This design was run with a modified .lib file in place of the original IHP SG13G2 PDK's. Gate delays, capacitances and power were changed (see the excerpt below), so these are not the results of the original IHP SG13G2. The PDK's .lef, .gds and wire RC files are unchanged.

$ cat config.mk
export PLATFORM = ihp-sg13g2
export DESIGN_NAME = serial_add_sub
export DESIGN_NICKNAME = d
export VERILOG_FILES = /design/src/rtl/add_sub_pkg.sv /design/src/rtl/add_sub_cell.sv /design/src/rtl/serial_add_sub.sv
export SDC_FILE = /design/constraint.sdc
export NUM_CORES = 1
export LEC_CHECK = 0
export BUFFER_PORTS_ARGS = -buffer_cell sg13g2_buf_4
export CORE_MARGIN = 20
export CORE_UTILIZATION = 59
export CTS_CLUSTER_SIZE = 8
export DETAILED_ROUTE_END_ITERATION = 7
export LIB_FILES = /design/modified/sg13g2_stdcell_typ_1p20V_25C.lib
export PLACE_DENSITY = 0.86
export SYNTH_ARGS = -nofsm -noshare
export SYNTH_HDL_FRONTEND = slang
export SYNTH_SLANG_ARGS = --single-unit
$ cat constraint.sdc
create_clock -name clk -period 1.8 [get_ports clk]
set_input_delay 0.18 -clock clk [delete_from_list [all_inputs] [get_ports clk]]
set_output_delay 0.18 -clock clk [all_outputs]
set_load 0.05 [all_outputs]
$ cat src/rtl/add_sub_pkg.sv
// -----------------------------------------------------------------------------
// add_sub_pkg
//   Shared definitions for the serial adder/subtractor engine.
//   - MODE_ADD / MODE_SUB : encoding of the 'mode' input
//   - state_t             : FSM state encoding (IDLE / RUN / DONE)
// -----------------------------------------------------------------------------
package add_sub_pkg;

  localparam logic MODE_ADD = 1'b0;
  localparam logic MODE_SUB = 1'b1;

  typedef enum logic [1:0] {
    ST_IDLE = 2'd0,
    ST_RUN  = 2'd1,
    ST_DONE = 2'd2
  } state_t;

endpackage

$ cat src/rtl/add_sub_cell.sv
// -----------------------------------------------------------------------------
// add_sub_cell
//   One-bit full adder / full subtractor.
//   Ports:
//     a, b   : operand bits
//     c_in   : carry-in (add) or borrow-in (sub)
//     mode   : MODE_ADD or MODE_SUB
//     s      : sum / difference bit
//     c_out  : carry-out (add) or borrow-out (sub)
// -----------------------------------------------------------------------------
module add_sub_cell
  import add_sub_pkg::*;
(
  input  logic a,
  input  logic b,
  input  logic c_in,
  input  logic mode,
  output logic s,
  output logic c_out
);

  logic a_xor_b;

  assign a_xor_b = a ^ b;
  assign s       = a_xor_b ^ c_in;

  always_comb begin
    c_out = 1'b0;
    if (mode == MODE_SUB) begin
      // Borrow out when b exceeds a, or when equal bits must pass a borrow on.
      c_out = (~a & b) | (~a_xor_b & c_in);
    end else begin
      c_out = (a & b) | (c_in & a_xor_b);
    end
  end

endmodule

$ cat src/rtl/serial_add_sub.sv
// -----------------------------------------------------------------------------
// serial_add_sub
//   Multi-cycle adder/subtractor processing DIGIT bits per clock, LSB first.
//   Handshake: a transfer happens on a rising edge where valid && ready are
//   both high; the producer holds its fields while valid is high and ready
//   low, the consumer may change ready freely.
//   Ports:
//     clk, rst_n          : clock, asynchronous active-low reset
//     in_valid / in_ready : operand handshake (in_ready high only when idle)
//     a, b, mode, cin     : operands, 0=add 1=sub, carry/borrow in
//     out_valid/out_ready : result handshake (out_valid high only in DONE)
//     result, cout        : sum/difference mod 2^WIDTH, carry/borrow out
//     ovf, zero           : signed overflow, result==0 (registered on DONE entry)
// -----------------------------------------------------------------------------
module serial_add_sub
  import add_sub_pkg::*;
#(
  parameter int WIDTH = 8,
  parameter int DIGIT = 1
) (
  input  logic             clk,
  input  logic             rst_n,
  input  logic             in_valid,
  output logic             in_ready,
  input  logic [WIDTH-1:0] a,
  input  logic [WIDTH-1:0] b,
  input  logic             mode,
  input  logic             cin,
  output logic             out_valid,
  input  logic             out_ready,
  output logic [WIDTH-1:0] result,
  output logic             cout,
  output logic             ovf,
  output logic             zero
);

  localparam int STEPS  = WIDTH / DIGIT;
  localparam int STEP_W = $clog2(STEPS + 1);

  if (WIDTH < 1 || DIGIT < 1 || (WIDTH % DIGIT) != 0) begin : g_bad_param
    $error("serial_add_sub: WIDTH must be >= 1 and a multiple of DIGIT");
  end

  state_t            state, state_n;
  logic [STEP_W-1:0] step;
  logic [WIDTH-1:0]  a_sr, b_sr, res_sr;
  logic              mode_q, carry_q, a_msb, b_msb;

  logic [DIGIT:0]    chain;
  logic [DIGIT-1:0]  sum_d;
  logic [WIDTH-1:0]  res_next;
  logic              last_step, ovf_next;

  // Ripple chain over the low DIGIT bits of the operand shift registers.
  assign chain[0] = carry_q;
  for (genvar i = 0; i < DIGIT; i++) begin : g_cell
    add_sub_cell u_cell (
      .a     (a_sr[i]),
      .b     (b_sr[i]),
      .c_in  (chain[i]),
      .mode  (mode_q),
      .s     (sum_d[i]),
      .c_out (chain[i+1])
    );
  end

  // New digit enters at the MSB end; after STEPS shifts the LSB digit sits at bit 0.
  assign res_next  = (res_sr >> DIGIT) | (WIDTH'(sum_d) << (WIDTH - DIGIT));
  assign last_step = (step == STEP_W'(STEPS - 1));

  always_comb begin
    ovf_next = 1'b0;
    if (mode_q == MODE_SUB) begin
      ovf_next = (a_msb != b_msb) && (res_next[WIDTH-1] != a_msb);
    end else begin
      ovf_next = (a_msb == b_msb) && (res_next[WIDTH-1] != a_msb);
    end
  end

  always_comb begin
    state_n = state;
    case (state)
      ST_IDLE: if (in_valid)  state_n = ST_RUN;
      ST_RUN:  if (last_step) state_n = ST_DONE;
      ST_DONE: if (out_ready) state_n = ST_IDLE;
      default:                state_n = ST_IDLE;
    endcase
  end

  assign in_ready  = (state == ST_IDLE);
  assign out_valid = (state == ST_DONE);

  always_ff @(posedge clk or negedge rst_n) begin
    if (!rst_n) begin
      state   <= ST_IDLE;
      step    <= '0;
      a_sr    <= '0;
      b_sr    <= '0;
      res_sr  <= '0;
      mode_q  <= MODE_ADD;
      carry_q <= 1'b0;
      a_msb   <= 1'b0;
      b_msb   <= 1'b0;
      result  <= '0;
      cout    <= 1'b0;
      ovf     <= 1'b0;
      zero    <= 1'b0;
    end else begin
      state <= state_n;
      case (state)
        ST_IDLE: begin
          if (in_valid) begin
            a_sr    <= a;
            b_sr    <= b;
            mode_q  <= mode;
            carry_q <= cin;
            a_msb   <= a[WIDTH-1];
            b_msb   <= b[WIDTH-1];
            step    <= '0;
          end
        end
        ST_RUN: begin
          a_sr    <= a_sr >> DIGIT;
          b_sr    <= b_sr >> DIGIT;
          carry_q <= chain[DIGIT];
          res_sr  <= res_next;
          step    <= step + STEP_W'(1);
          // Visible outputs only change when the full result is known.
          if (last_step) begin
            result <= res_next;
            cout   <= chain[DIGIT];
            ovf    <= ovf_next;
            zero   <= (res_next == '0);
          end
        end
        default: ;
      endcase
    end
  end

endmodule

$ cat ihp-sg13g2_excerpts/config.mk
# From ihp-sg13g2/config.mk (excerpt)
# A value set with ?= is a default, which the design's own settings replace.
export DONT_USE_CELLS += \
sg13g2_lgcp_1 \
sg13g2_sighold \
sg13g2_slgcp_1 \
sg13g2_dfrbp_2
export MIN_ROUTING_LAYER    ?= Metal2
export MAX_ROUTING_LAYER    ?= Metal5
$ cat ihp-sg13g2_excerpts/tech.lef
# From ihp-sg13g2/lef/sg13g2_tech.lef (excerpt)
LAYER Metal1
  TYPE ROUTING ;
  DIRECTION HORIZONTAL ;
  PITCH 0.42 ;
  WIDTH 0.16 ;
END Metal1
LAYER Metal2
  TYPE ROUTING ;
  DIRECTION VERTICAL ;
  PITCH 0.48 ;
  WIDTH 0.20 ;
END Metal2
LAYER Metal3
  TYPE ROUTING ;
  DIRECTION HORIZONTAL ;
  PITCH 0.42 ;
  WIDTH 0.20 ;
END Metal3
LAYER Metal4
  TYPE ROUTING ;
  DIRECTION VERTICAL ;
  PITCH 0.48 ;
  WIDTH 0.20 ;
END Metal4
LAYER Metal5
  TYPE ROUTING ;
  DIRECTION HORIZONTAL ;
  PITCH 0.42 ;
  WIDTH 0.20 ;
END Metal5
# From ihp-sg13g2/lef/sg13g2_stdcell.lef (excerpt)
SITE CoreSite
  CLASS CORE ;
  SIZE 0.48 BY 3.78 ;
END CoreSite
$ cat ihp-sg13g2_excerpts/setRC.tcl
# From ihp-sg13g2/setRC.tcl (excerpt)
# Resistance in kohm and capacitance in pF, per um of wire. Final timing uses extracted values instead.
set_layer_rc -layer Metal2 -resistance 2.53519E-03 -capacitance 1.69121E-04
set_layer_rc -layer Metal3 -resistance 1.54329E-03 -capacitance 1.82832E-04
set_layer_rc -layer Metal4 -resistance 6.31424E-04 -capacitance 1.66454E-04
set_layer_rc -layer Metal5 -resistance 6.84051E-04 -capacitance 8.57431E-05
set_wire_rc -signal -resistance 2.07259E-03 -capacitance 1.73072E-04
set_wire_rc -clock -resistance 2.48603E-03 -capacitance 1.44812E-04
$ cat ihp-sg13g2_excerpts/modified/cells.lib
/* modified .lib (not the original values) */
/* Excerpt of the modified library that the flow read. It holds, for a selection of cell families,
   the type with the most instances after synthesis (run 1). Some cells of the worst setup path
   after synthesis (run 1) are included. Some of that path's arcs have their delay table, with only
   the index points near the path's slews and loads. Of an arc's conditions, only those that set its
   delay on the path are kept. Further tables are examples, with their first few index points only.
   Everything else is left out. */
/* /design/modified/sg13g2_stdcell_typ_1p20V_25C.lib (modified) */
library (sg13g2_stdcell_typ_1p20V_25C) {
  delay_model : table_lookup;
  capacitive_load_unit (1,pf);
  leakage_power_unit : "1pW";
  time_unit : "1ns";
  voltage_unit : "1V";
  input_threshold_pct_fall : 50;
  input_threshold_pct_rise : 50;
  nom_voltage : 1.2;
  output_threshold_pct_fall : 50;
  output_threshold_pct_rise : 50;
  slew_lower_threshold_pct_fall : 20;
  slew_lower_threshold_pct_rise : 20;
  slew_upper_threshold_pct_fall : 80;
  slew_upper_threshold_pct_rise : 80;
  power_lut_template (POWER_7x7ds1) {
    variable_1 : input_transition_time;
    variable_2 : total_output_net_capacitance;
  }
  lu_table_template (TIMING_DELAY_7x7ds1) {
    variable_1 : input_net_transition;
    variable_2 : total_output_net_capacitance;
  }
  power_lut_template (passive_POWER_7x1ds1) {
    variable_1 : input_transition_time;
  }
  cell (sg13g2_a22oi_1) {
    area : 10.8486;
    cell_leakage_power : 204.132;
    pin (Y) {
      direction : "output";
      function : "!((A1*A2)+(B1*B2))";
      timing () {
        related_pin : "A1";
        timing_sense : negative_unate;
        timing_type : combinational;
        cell_rise (TIMING_DELAY_7x7ds1) {
          index_1 ("0.0186, 0.0966");
          index_2 ("0.001, 0.0234, 0.039");
          values ( \
            "0.0308229, 0.105763, 0.157172", \
            "0.046756, 0.124748, 0.176369" \
          );
        }
      }
    }
    pin (A1) {
      direction : "input";
      capacitance : 0.00322775;
    }
    pin (A2) {
      direction : "input";
      capacitance : 0.00321952;
    }
    pin (B1) {
      direction : "input";
      capacitance : 0.00315938;
    }
    pin (B2) {
      direction : "input";
      capacitance : 0.00313601;
    }
  }
  cell (sg13g2_and2_1) {
    area : 9.072;
    cell_leakage_power : 138.986;
    pin (X) {
      direction : "output";
      function : "(A*B)";
      timing () {
        related_pin : "B";
        timing_sense : positive_unate;
        timing_type : combinational;
        cell_rise (TIMING_DELAY_7x7ds1) {
          index_1 ("0.174, 0.3294, 0.6408");
          index_2 ("0.001, 0.0234");
          values ( \
            "0.115488, 0.182069", \
            "0.144068, 0.213021", \
            "0.183201, 0.259427" \
          );
        }
      }
    }
    pin (A) {
      direction : "input";
      capacitance : 0.00315277;
    }
    pin (B) {
      direction : "input";
      capacitance : 0.00314479;
    }
  }
  cell (sg13g2_buf_2) {
    area : 9.072;
    cell_leakage_power : 161.575;
    pin (X) {
      direction : "output";
      function : "A";
      timing () {
        related_pin : "A";
        timing_sense : positive_unate;
        timing_type : combinational;
        cell_rise (TIMING_DELAY_7x7ds1) {
          index_1 ("0.0186, 0.0966");
          index_2 ("0.001, 0.0468");
          values ( \
            "0.0291555, 0.065625", \
            "0.0486244, 0.085656" \
          );
        }
      }
    }
    pin (A) {
      direction : "input";
      capacitance : 0.00235733;
    }
  }
  cell (sg13g2_dfrbpq_1) {
    area : 48.9888;
    cell_leakage_power : 750.459;
    pin (Q) {
      direction : "output";
      function : "IQ";
      timing () {
        related_pin : "CLK";
        timing_sense : non_unate;
        timing_type : rising_edge;
        cell_fall (TIMING_DELAY_7x7ds1) {
          index_1 ("0.0186, 0.0966");
          index_2 ("0.001, 0.0234");
          values ( \
            "0.0956567, 0.129653", \
            "0.118974, 0.153049" \
          );
        }
      }
    }
    pin (CLK) {
      direction : "input";
      capacitance : 0.00285277;
      internal_power () {
        rise_power (passive_POWER_7x1ds1) {
          index_1 ("0.0186, 0.0966");
          values ( \
            "0.0125934, 0.012153" \
          );
        }
      }
    }
    pin (D) {
      direction : "input";
      capacitance : 0.00146221;
    }
    pin (RESET_B) {
      direction : "input";
      capacitance : 0.00523926;
    }
    ff (IQ,IQN) {
      clear : "RESET_B'";
      clocked_on : "CLK";
      next_state : "D";
    }
  }
  cell (sg13g2_inv_1) {
    area : 5.4432;
    cell_leakage_power : 59.223;
    pin (Y) {
      direction : "output";
      function : "!(A)";
      timing () {
        related_pin : "A";
        timing_sense : negative_unate;
        timing_type : combinational;
        cell_rise (TIMING_DELAY_7x7ds1) {
          index_1 ("0.0186, 0.0966");
          index_2 ("0.001, 0.0234, 0.039");
          values ( \
            "0.0121332, 0.0500892, 0.0756008", \
            "0.0235017, 0.0751536, 0.101682" \
          );
        }
      }
    }
    pin (A) {
      direction : "input";
      capacitance : 0.00237998;
    }
  }
  cell (sg13g2_mux2_1) {
    area : 18.144;
    cell_leakage_power : 209.388;
    pin (X) {
      direction : "output";
      function : "(!S*A0)+(S*A1)";
      timing () {
        related_pin : "S";
        timing_sense : negative_unate;
        timing_type : combinational;
        when : "(A0 * !A1)";
        cell_fall (TIMING_DELAY_7x7ds1) {
          index_1 ("0.0186, 0.0966");
          index_2 ("0.001, 0.0234");
          values ( \
            "0.105341, 0.15556", \
            "0.130714, 0.180878" \
          );
        }
      }
      internal_power () {
        related_pin : "S";
        rise_power (POWER_7x7ds1) {
          index_1 ("0.0186, 0.0966, 0.174");
          index_2 ("0.001, 0.0234, 0.039");
          values ( \
            "0.0151582, 0.0157938, 0.0158397", \
            "0.0150057, 0.015609, 0.0157066", \
            "0.0149536, 0.0154387, 0.0155416" \
          );
        }
      }
    }
    pin (A0) {
      direction : "input";
      capacitance : 0.00328105;
    }
    pin (A1) {
      direction : "input";
      capacitance : 0.00340384;
    }
    pin (S) {
      direction : "input";
      capacitance : 0.00595937;
    }
  }
  cell (sg13g2_nand2_1) {
    area : 7.2576;
    cell_leakage_power : 66.6214;
    pin (Y) {
      direction : "output";
      function : "!(A*B)";
      timing () {
        related_pin : "A";
        timing_sense : negative_unate;
        timing_type : combinational;
        cell_rise (TIMING_DELAY_7x7ds1) {
          index_1 ("0.0186, 0.0966, 0.174");
          index_2 ("0.001, 0.0234, 0.039");
          values ( \
            "0.0156754, 0.0599336, 0.0897662", \
            "0.0301569, 0.089364, 0.120261", \
            "0.0373837, 0.112683, 0.147269" \
          );
        }
      }
    }
    pin (A) {
      direction : "input";
      capacitance : 0.00300137;
    }
    pin (B) {
      direction : "input";
      capacitance : 0.00309724;
    }
  }
  cell (sg13g2_nor2_1) {
    area : 7.2576;
    cell_leakage_power : 131.848;
    pin (Y) {
      direction : "output";
      function : "!(A+B)";
      timing () {
        related_pin : "A";
        timing_sense : negative_unate;
        timing_type : combinational;
        cell_rise (TIMING_DELAY_7x7ds1) {
          index_1 ("0.0186, 0.0966");
          index_2 ("0.039, 0.0648");
          values ( \
            "0.183887, 0.287615", \
            "0.205885, 0.310033" \
          );
        }
      }
      internal_power () {
        related_pin : "B";
        rise_power (POWER_7x7ds1) {
          index_1 ("0.0186, 0.0966");
          index_2 ("0.001, 0.0234, 0.039");
          values ( \
            "0.00289849, 0.00344062, 0.00344388", \
            "0.00279025, 0.00311195, 0.00315804" \
          );
        }
      }
    }
    pin (A) {
      direction : "input";
      capacitance : 0.00310149;
    }
    pin (B) {
      direction : "input";
      capacitance : 0.00297744;
    }
  }
  cell (sg13g2_o21ai_1) {
    area : 9.072;
    cell_leakage_power : 92.4472;
    pin (Y) {
      direction : "output";
      function : "!((A1+A2)*B1)";
      timing () {
        related_pin : "A1";
        timing_sense : negative_unate;
        timing_type : combinational;
        cell_rise (TIMING_DELAY_7x7ds1) {
          index_1 ("0.0186, 0.0966");
          index_2 ("0.001, 0.0234");
          values ( \
            "0.0487943, 0.163248", \
            "0.0696043, 0.186903" \
          );
        }
      }
    }
    pin (A1) {
      direction : "input";
      capacitance : 0.00337155;
    }
    pin (A2) {
      direction : "input";
      capacitance : 0.0033406;
    }
    pin (B1) {
      direction : "input";
      capacitance : 0.00320963;
    }
  }
  cell (sg13g2_or2_1) {
    area : 9.072;
    cell_leakage_power : 106.852;
    pin (X) {
      direction : "output";
      function : "(A+B)";
      timing () {
        related_pin : "A";
        timing_sense : positive_unate;
        timing_type : combinational;
        cell_rise (TIMING_DELAY_7x7ds1) {
          index_1 ("0.0186, 0.0966");
          index_2 ("0.001, 0.0234, 0.039");
          values ( \
            "0.0349474, 0.0758514, 0.10278", \
            "0.0579888, 0.0992174, 0.126179" \
          );
        }
      }
    }
    pin (A) {
      direction : "input";
      capacitance : 0.00207375;
    }
    pin (B) {
      direction : "input";
      capacitance : 0.00192958;
    }
  }
  cell (sg13g2_xor2_1) {
    area : 14.5152;
    cell_leakage_power : 142.309;
    pin (X) {
      direction : "output";
      function : "(A^B)";
      timing () {
        related_pin : "A";
        timing_sense : non_unate;
        timing_type : combinational;
        cell_rise (TIMING_DELAY_7x7ds1) {
          index_1 ("0.0186, 0.0966, 0.174");
          index_2 ("0.001, 0.0234");
          values ( \
            "0.0305376, 0.0991468", \
            "0.0454166, 0.116359", \
            "0.054522, 0.130848" \
          );
        }
      }
    }
    pin (A) {
      direction : "input";
      capacitance : 0.00540055;
    }
    pin (B) {
      direction : "input";
      capacitance : 0.00482747;
    }
  }
}
The following results are with the modified .lib, not the original.
Cells and area after synthesis (run 1), for the excerpt's cell types --
Instances and area:
- mux2_1 | count 46, area of all instances 834.6 um^2
- dfrbpq_1 | count 44, area of all instances 2155.5 um^2
- nor2_1 | count 8, area of all instances 58.1 um^2
- o21ai_1 | count 6, area of all instances 54.4 um^2
- nand2_1 | count 6, area of all instances 43.5 um^2
- inv_1 | count 6, area of all instances 32.7 um^2
- a22oi_1 | count 4, area of all instances 43.4 um^2
- xor2_1 | count 3, area of all instances 43.5 um^2
- buf_2 | count 3, area of all instances 27.2 um^2
- or2_1 | count 2, area of all instances 18.1 um^2
- and2_1 | count 1, area of all instances 9.1 um^2
- types not in the excerpt (12) | count 23, area of all instances 257.6 um^2
- all cells | count 152, area of all instances 3577.8 um^2

Cell delays on the worst setup path before layout (run 1) --
Ideal clock, no wire load.
Launch: kind flip-flop to flip-flop, clock arrival at the launching flip-flop 0.0000 ns
Arcs:
- dfrbpq_1 | timing arc CLK to Q, edges rise to fall, input transition 0.0000 ns, fanout 7, output load 0.0219 pF, cell delay 0.1218 ns
- nor2_1 | timing arc A to Y, edges fall to rise, input transition 0.0462 ns, fanout 3, output load 0.0564 pF, cell delay 0.2618 ns
- and2_1 | timing arc B to X, edges rise to rise, input transition 0.3307 ns, fanout 3, output load 0.0126 pF, cell delay 0.1798 ns
- mux2_1 | timing arc S to X, edges rise to fall, input transition 0.0651 ns, fanout 1, output load 0.0015 pF, cell delay 0.1215 ns
At the end point: arrival 0.6850 ns, data required time 1.7262 ns, path slack 1.0412 ns

The following results are with the modified .lib, not the original.
==> flow_summary.toml, run 1 <==
[critical_path]
cp_slowest_cell = "nor3_2"
critPathKind = "reg2reg"
slowest_delay_ns = 0.20
path_cells = "nand2b_1 -> nor3_2 -> buf_1 -> mux2_1"
crit_buf_inv = 1
cp_data_required_time_ns = 1.84
endpoint_kind = "register"
worstPathArrival_ns = 0.85
crit_family = "simple AND/OR/NAND/NOR gates"
worstSetupStartpointType = "register"
path_max_fanout = 8

[floorplanning]
rows = 19
core_area_um2 = 5550
well_tap_count = 0
fp.dieH_um = 117.9
die_w_um = 117.9
die_area_um2 = 13890
boundaryPins = 35
initial_utilization_pct = 64.47

[timing]
fin_setup_tns_ns = 0
fin_crit_sh_pct = 45.36
setup_viol = 0
finalHoldViolCount = 0
worstMarginPinSlew_ns = 0.2864
drv_fanout = 0
drv_slew = 0
relSlewSlack_pct = 88.58
min_period_ns = 0.8164
fmax_mhz = 1225
rsz0062_at_grt = "no"
skew_ns = 0.002372

[global_route]
grtUsagemetal4_pct = 0.2389
grt.busiest_layer = "Metal2"
grt-ovfl-total = 0
globalRouteTotalUtil_pct = 5.795
antenna_found_initial = 0
grt_use_metal2_pct = 15.05
use_metal3_pct = 8.729
grt_pass1_wl_um = 8820
grt_max_degree = 9
grt_pass1_vias = 1393

[logic_synthesis]
yosysWarnings = 1
synth_compound_area_share_pct = 4.205
synth_nets = 174
synth_top_cell_by_area = "dfrbpq_1"
synth_comb_area_leader = "multiplexers"
postSynthAreaPerCell_um2 = 23.54
synth_cells = 152
synth_area_um2 = 3578
synth_top_area_share_pct = 60.25
synth_top_cells_by_area = "dfrbpq_1 60%, mux2_1 23%, nor2_1 1.6%"
synthFlopType = "dfrbpq_1"
ys_seq_area_share_pct = 60.25
yosys.area_share.simple_pct = 7.252
synth_common_cells = "46 x mux2_1, 44 x dfrbpq_1, 8 x nor2_1"
yosys_register_bits = 44
synthMuxAreaShare_pct = 23.33
synth_xor_area_share_pct = 2.028
yosysMostFrequentCell = "mux2_1"
yosysUniqueCellTypes = 23

[clock_network]
cts_resized = 0
cts_htree_levels = 3
clk_latency_ns = 0.11
cts_hold_buf = 0
cts_sinks = 44
cts.reportedPaths.clkPinSlew_ns = 0.02
cts_root_buffer = "buf_4"
clockBufferDepth = 2
cts_buffers = 9
cts_setup_buffers = 0
cts_tree = "done"

[routing]
first_pass_iters = 4
drt_iter0_markers = 70
wl_per_cell_um = 26.65
ant_nets = 0
route.vias.total = 1270
drc = 0
avgViaCountPerCell = 6.195
wl_um = 5464

[placed_design]
placement.io_buffers = 34
hpwl_um = 4205
globalplace.congestion = 0.5107
dp.cells = 192

[hold_path]
hold_path.class = "reg2reg"

[final_layout]
fill_cells = 226
stdcell_count = 205
drive_above_1_share_pct = 23.41
antennaDiodeCount = 0
nNetsFinal = 225
syn_to_final_growth_pct = 19.47

[run]
drv_cap = 0

[pwr]
power_leakage_nw = 112.2
max-vdd-ir-drop_mv = 5.225
pwr_density_cell_nw_per_um2 = 1011

[outcome]
outcome = "completed"
[layer usage]
layer	wire length, um	vias up
Metal3	2394	28
Metal4	115	0
Metal1	-	669
Metal5	0	-
Metal2	2953	573
[flip-flops by register name, summed over array words and instances, names as in the netlist]
name	flops
step	4
ovf	1
res_sr	7
cout	1
zero	1
result	8
a_sr	8
state	2
b_sr	8
b_msb	1
mode_q	1
carry_q	1
a_msb	1
[stage by stage]
step | hold WS (ns) | cell area [um2] | worst slack [ns] | power, mW | util [%]
detailed placement | 0.1715 | 4086 | 0.9779 | 3.886 | 73.62
global placement | 0.1679 | 4086 | 0.9782 | 3.844 | 73.62
finish | 0.1734 | 4275 | 0.9836 | 4.323 | 77.02
floorplan | 0.1605 | 3578 | 1.041 | 3.572 | -
global route | 0.1683 | 4275 | 0.8955 | 4.494 | 77.02
CTS | 0.1695 | 4275 | 0.9835 | 4.353 | 77.02
[path summary, 6_finish.rpt]
kind / startpoint / to / slack (ns) / cells after the start
min in group asynchronous: rst_n / mode_q / 0.19 / 1
min: b_sr[7] / b_sr[7] / 0.17 / 2
min reg2reg: b_sr[7] / b_sr[7] / 0.17 / 2
max in group asynchronous: rst_n / result[5] / 1.35 / 3
max: state[0] / result[7] / 0.98 / 4
max reg2reg: state[0] / result[7] / 0.98 / 4
[cell usage in the layout, fill, tap and decap left out]
master    instances
a21o_1            2
a21oi_1           3
a22oi_1           4
and2_1            1
buf_1            12
buf_4            47
dfrbpq_1         44
inv_1             6
mux2_1           46
nand2_1           6
nand2b_1          5
nand3_1           3
nand4_1           2
nor2_1            8
nor3_1            1
nor3_2            1
nor4_1            1
o21ai_1           6
or2_1             2
xnor2_1           2
xor2_1            3
[report_power, final]
part | total (mW) | switching, mW | internal, mW
clock network | 0.449 | 0.211 | 0.238
registers | 2.41 | 0.208 | 2.20
logic | 1.46 | 0.569 | 0.895
[area by class of cell]
type	count	area (um2)	area share, %
multi-input combinational	96	1317	30.81
inverter	6	32.66	0.7640
sequential	44	2156	50.42
timing repair buffer	46	580.6	13.58
clock buffer	13	188.7	4.414
[kinds of logic (layout without fill, tap and decap cells)]
| family | after synthesis | in the layout |
|---|---|---|
| AO/OA/AOI/OAI | 15 | 15 |
| XOR/XNOR | 5 | 5 |
| buffers and inverters | 12 | 65 |
| flip-flops | 44 | 44 |
| multiplexers | 46 | 46 |
| AND/OR/NAND/NOR | 30 | 30 |
[tightest hold or removal path, stage by stage, from the launching register on]
cell	delay (ns)
dfrbpq_1	0.11
a22oi_1	0.03
inv_1	0.02
(Power assumes the default switching activity.)
==> run 2, diff against run 1 <==
Settings changed: CORE_UTILIZATION 59 to 55, PLACE_DENSITY 0.86 to 0.8.
Clock period 1.8 ns to 0.8 ns, I/O delays scaled along.
The following results are with the modified .lib, not the original.
==> run 2 against run 1 <==
Against the previous run: sequential power increased by 120%; worst setup slack got worse by 0.86 ns; register-to-register slack got worse by 0.86 ns; largest cell class unchanged; flip-flop and latch count unchanged.
==> flow_summary.toml, run 2 (same netlist as run 1, synthesis figures left out) <==
[outcome]
outcome = "completed"

[clock_network]
cts_buffers = 9
cts.reportedPaths.clkPinSlew_ns = 0.02
cts_resized = 0
cts_setup_buffers = 0
cts_root_buffer = "buf_4"
cts_hold_buf = 0
cts_tree = "done"
cts_sinks = 44
clockBufferDepth = 2
clk_latency_ns = 0.11
cts_htree_levels = 3

[final_layout]
fill_cells = 259
nNetsFinal = 228
syn_to_final_growth_pct = 20.44
multiInputGateArea_um2 = 1317
top_regs = "a_sr x8, b_sr x8, result x8"
mostFrequentLayoutCell = "buf_4"
seq_area_um2 = 2156
final_cell_mix = "48 x buf_4, 46 x mux2_1, 44 x dfrbpq_1"
drive_above_1_share_pct = 25.00
antennaDiodeCount = 0

[timing]
fin_setup_tns_ns = 0
relSlewSlack_pct = 95.01
drv_fanout = 0
fmax_mhz = 1477
drv_slew = 0
finalHoldViolCount = 0
worstMarginPinSlew_ns = 0.1251
setup_viol = 0
whs_ns = 0.07710
rsz0062_at_grt = "no"
skew_ns = 0.001908
min_period_ns = 0.6770
fin_crit_sh_pct = 84.63

[routing]
drt_iter0_markers = 28
route.vias.total = 1234
drc = 0
ant_nets = 0
first_pass_iters = 4
drt-metal2-wl_um = 2789
wl_per_cell_um = 25.60
dr_wl_metal4_um = 68
wl_metal3_um = 2467
avgViaCountPerCell = 5.933
wl_um = 5325

[placed_design]
globalplace.congestion = 0.5245
hpwl_um = 4140
placement.io_buffers = 34

[critical_path]
path_max_fanout = 8
crit_buf_inv = 2
endpoint_kind = "register"
slowest_delay_ns = 0.14
r2r-end = "a_sr[3]"
cp_data_required_time_ns = 0.84
crit_family = "multiplexers"
path_cells = "nand2b_1 -> buf_1 -> buf_1 -> mux2_1 -> mux2_1"
cp_slowest_cell = "mux2_1"
worstRegToRegCells = 5
timing.rr.start = "state[1]"
worstPathArrival_ns = 0.71
reg2reg_slack_ns = 0.12
critPathKind = "reg2reg"
worstSetupStartpointType = "register"

[hold_path]
hold_path.class = "in2async"

[floorplanning]
fp.dieH_um = 120.7
boundaryPins = 35
rows = 20
well_tap_count = 0
die_w_um = 120.7
core_area_um2 = 6060
initial_utilization_pct = 59.04
die_area_um2 = 14560

[run]
drv_cap = 0

[global_route]
grt-ovfl-total = 0
antenna_found_initial = 0
globalRouteTotalUtil_pct = 5.570
grt_pass1_wl_um = 8798
grt_max_degree = 9
grt_pass1_vias = 1395

[pwr]
pwr_density_cell_nw_per_um2 = 2265
max-vdd-ir-drop_mv = 20.17
power_leakage_nw = 139.7
finalPower_mw = 9.762
-- run 2: per-layer routing --
layer	GRT usage [%]	part of all wire (%)
Metal2	14.17	52
Metal3	8.782	46
Metal4	0	1.3
Metal5	0	0
-- run 2: how the worst max path moves through the flow --
stage                     endpoint  cells past startpoint      from  slack (ns)
after floorplan             mode_q                      3  state[0]        0.04
after global placement     a_sr[4]                      5  state[1]        0.15
after detailed placement   a_sr[2]                      5  state[0]        0.13
after CTS                  a_sr[4]                      5  state[0]        0.12
after global routing          zero                      5   step[0]        0.08
final                      a_sr[3]                      5  state[1]        0.12
-- run 2: where the power goes --
| part | internal (mW) | switching, mW |
|---|---|---|
| sequential | 4.95 | 0.457 |
| combinational | 2.05 | 1.29 |
| clock | 0.536 | 0.481 |
-- run 2: area by class of cell --
type | instances | share of cell area [%]
sequential | 44 | 50.02
clock buffer | 13 | 4.379
inverter | 6 | 0.7579
multi-input combinational | 96 | 30.57
timing repair buffer | 49 | 14.27
-- run 2: stage by stage --
| step | setup slack, ns | instances | util [%] | cell area [um2] |
|---|---|---|---|---|
| 2_1_floorplan | 0.04117 | 152 | - | 3578 |
| 3_3_place_gp | 0.1458 | 195 | 67.99 | 4121 |
| 3_5_place_dp | 0.1266 | 195 | 67.99 | 4121 |
| 4_1_cts | 0.1234 | 208 | 71.11 | 4309 |
| 5_1_grt | 0.08077 | 208 | 71.11 | 4309 |
| 6_report | 0.1230 | 208 | 71.11 | 4309 |
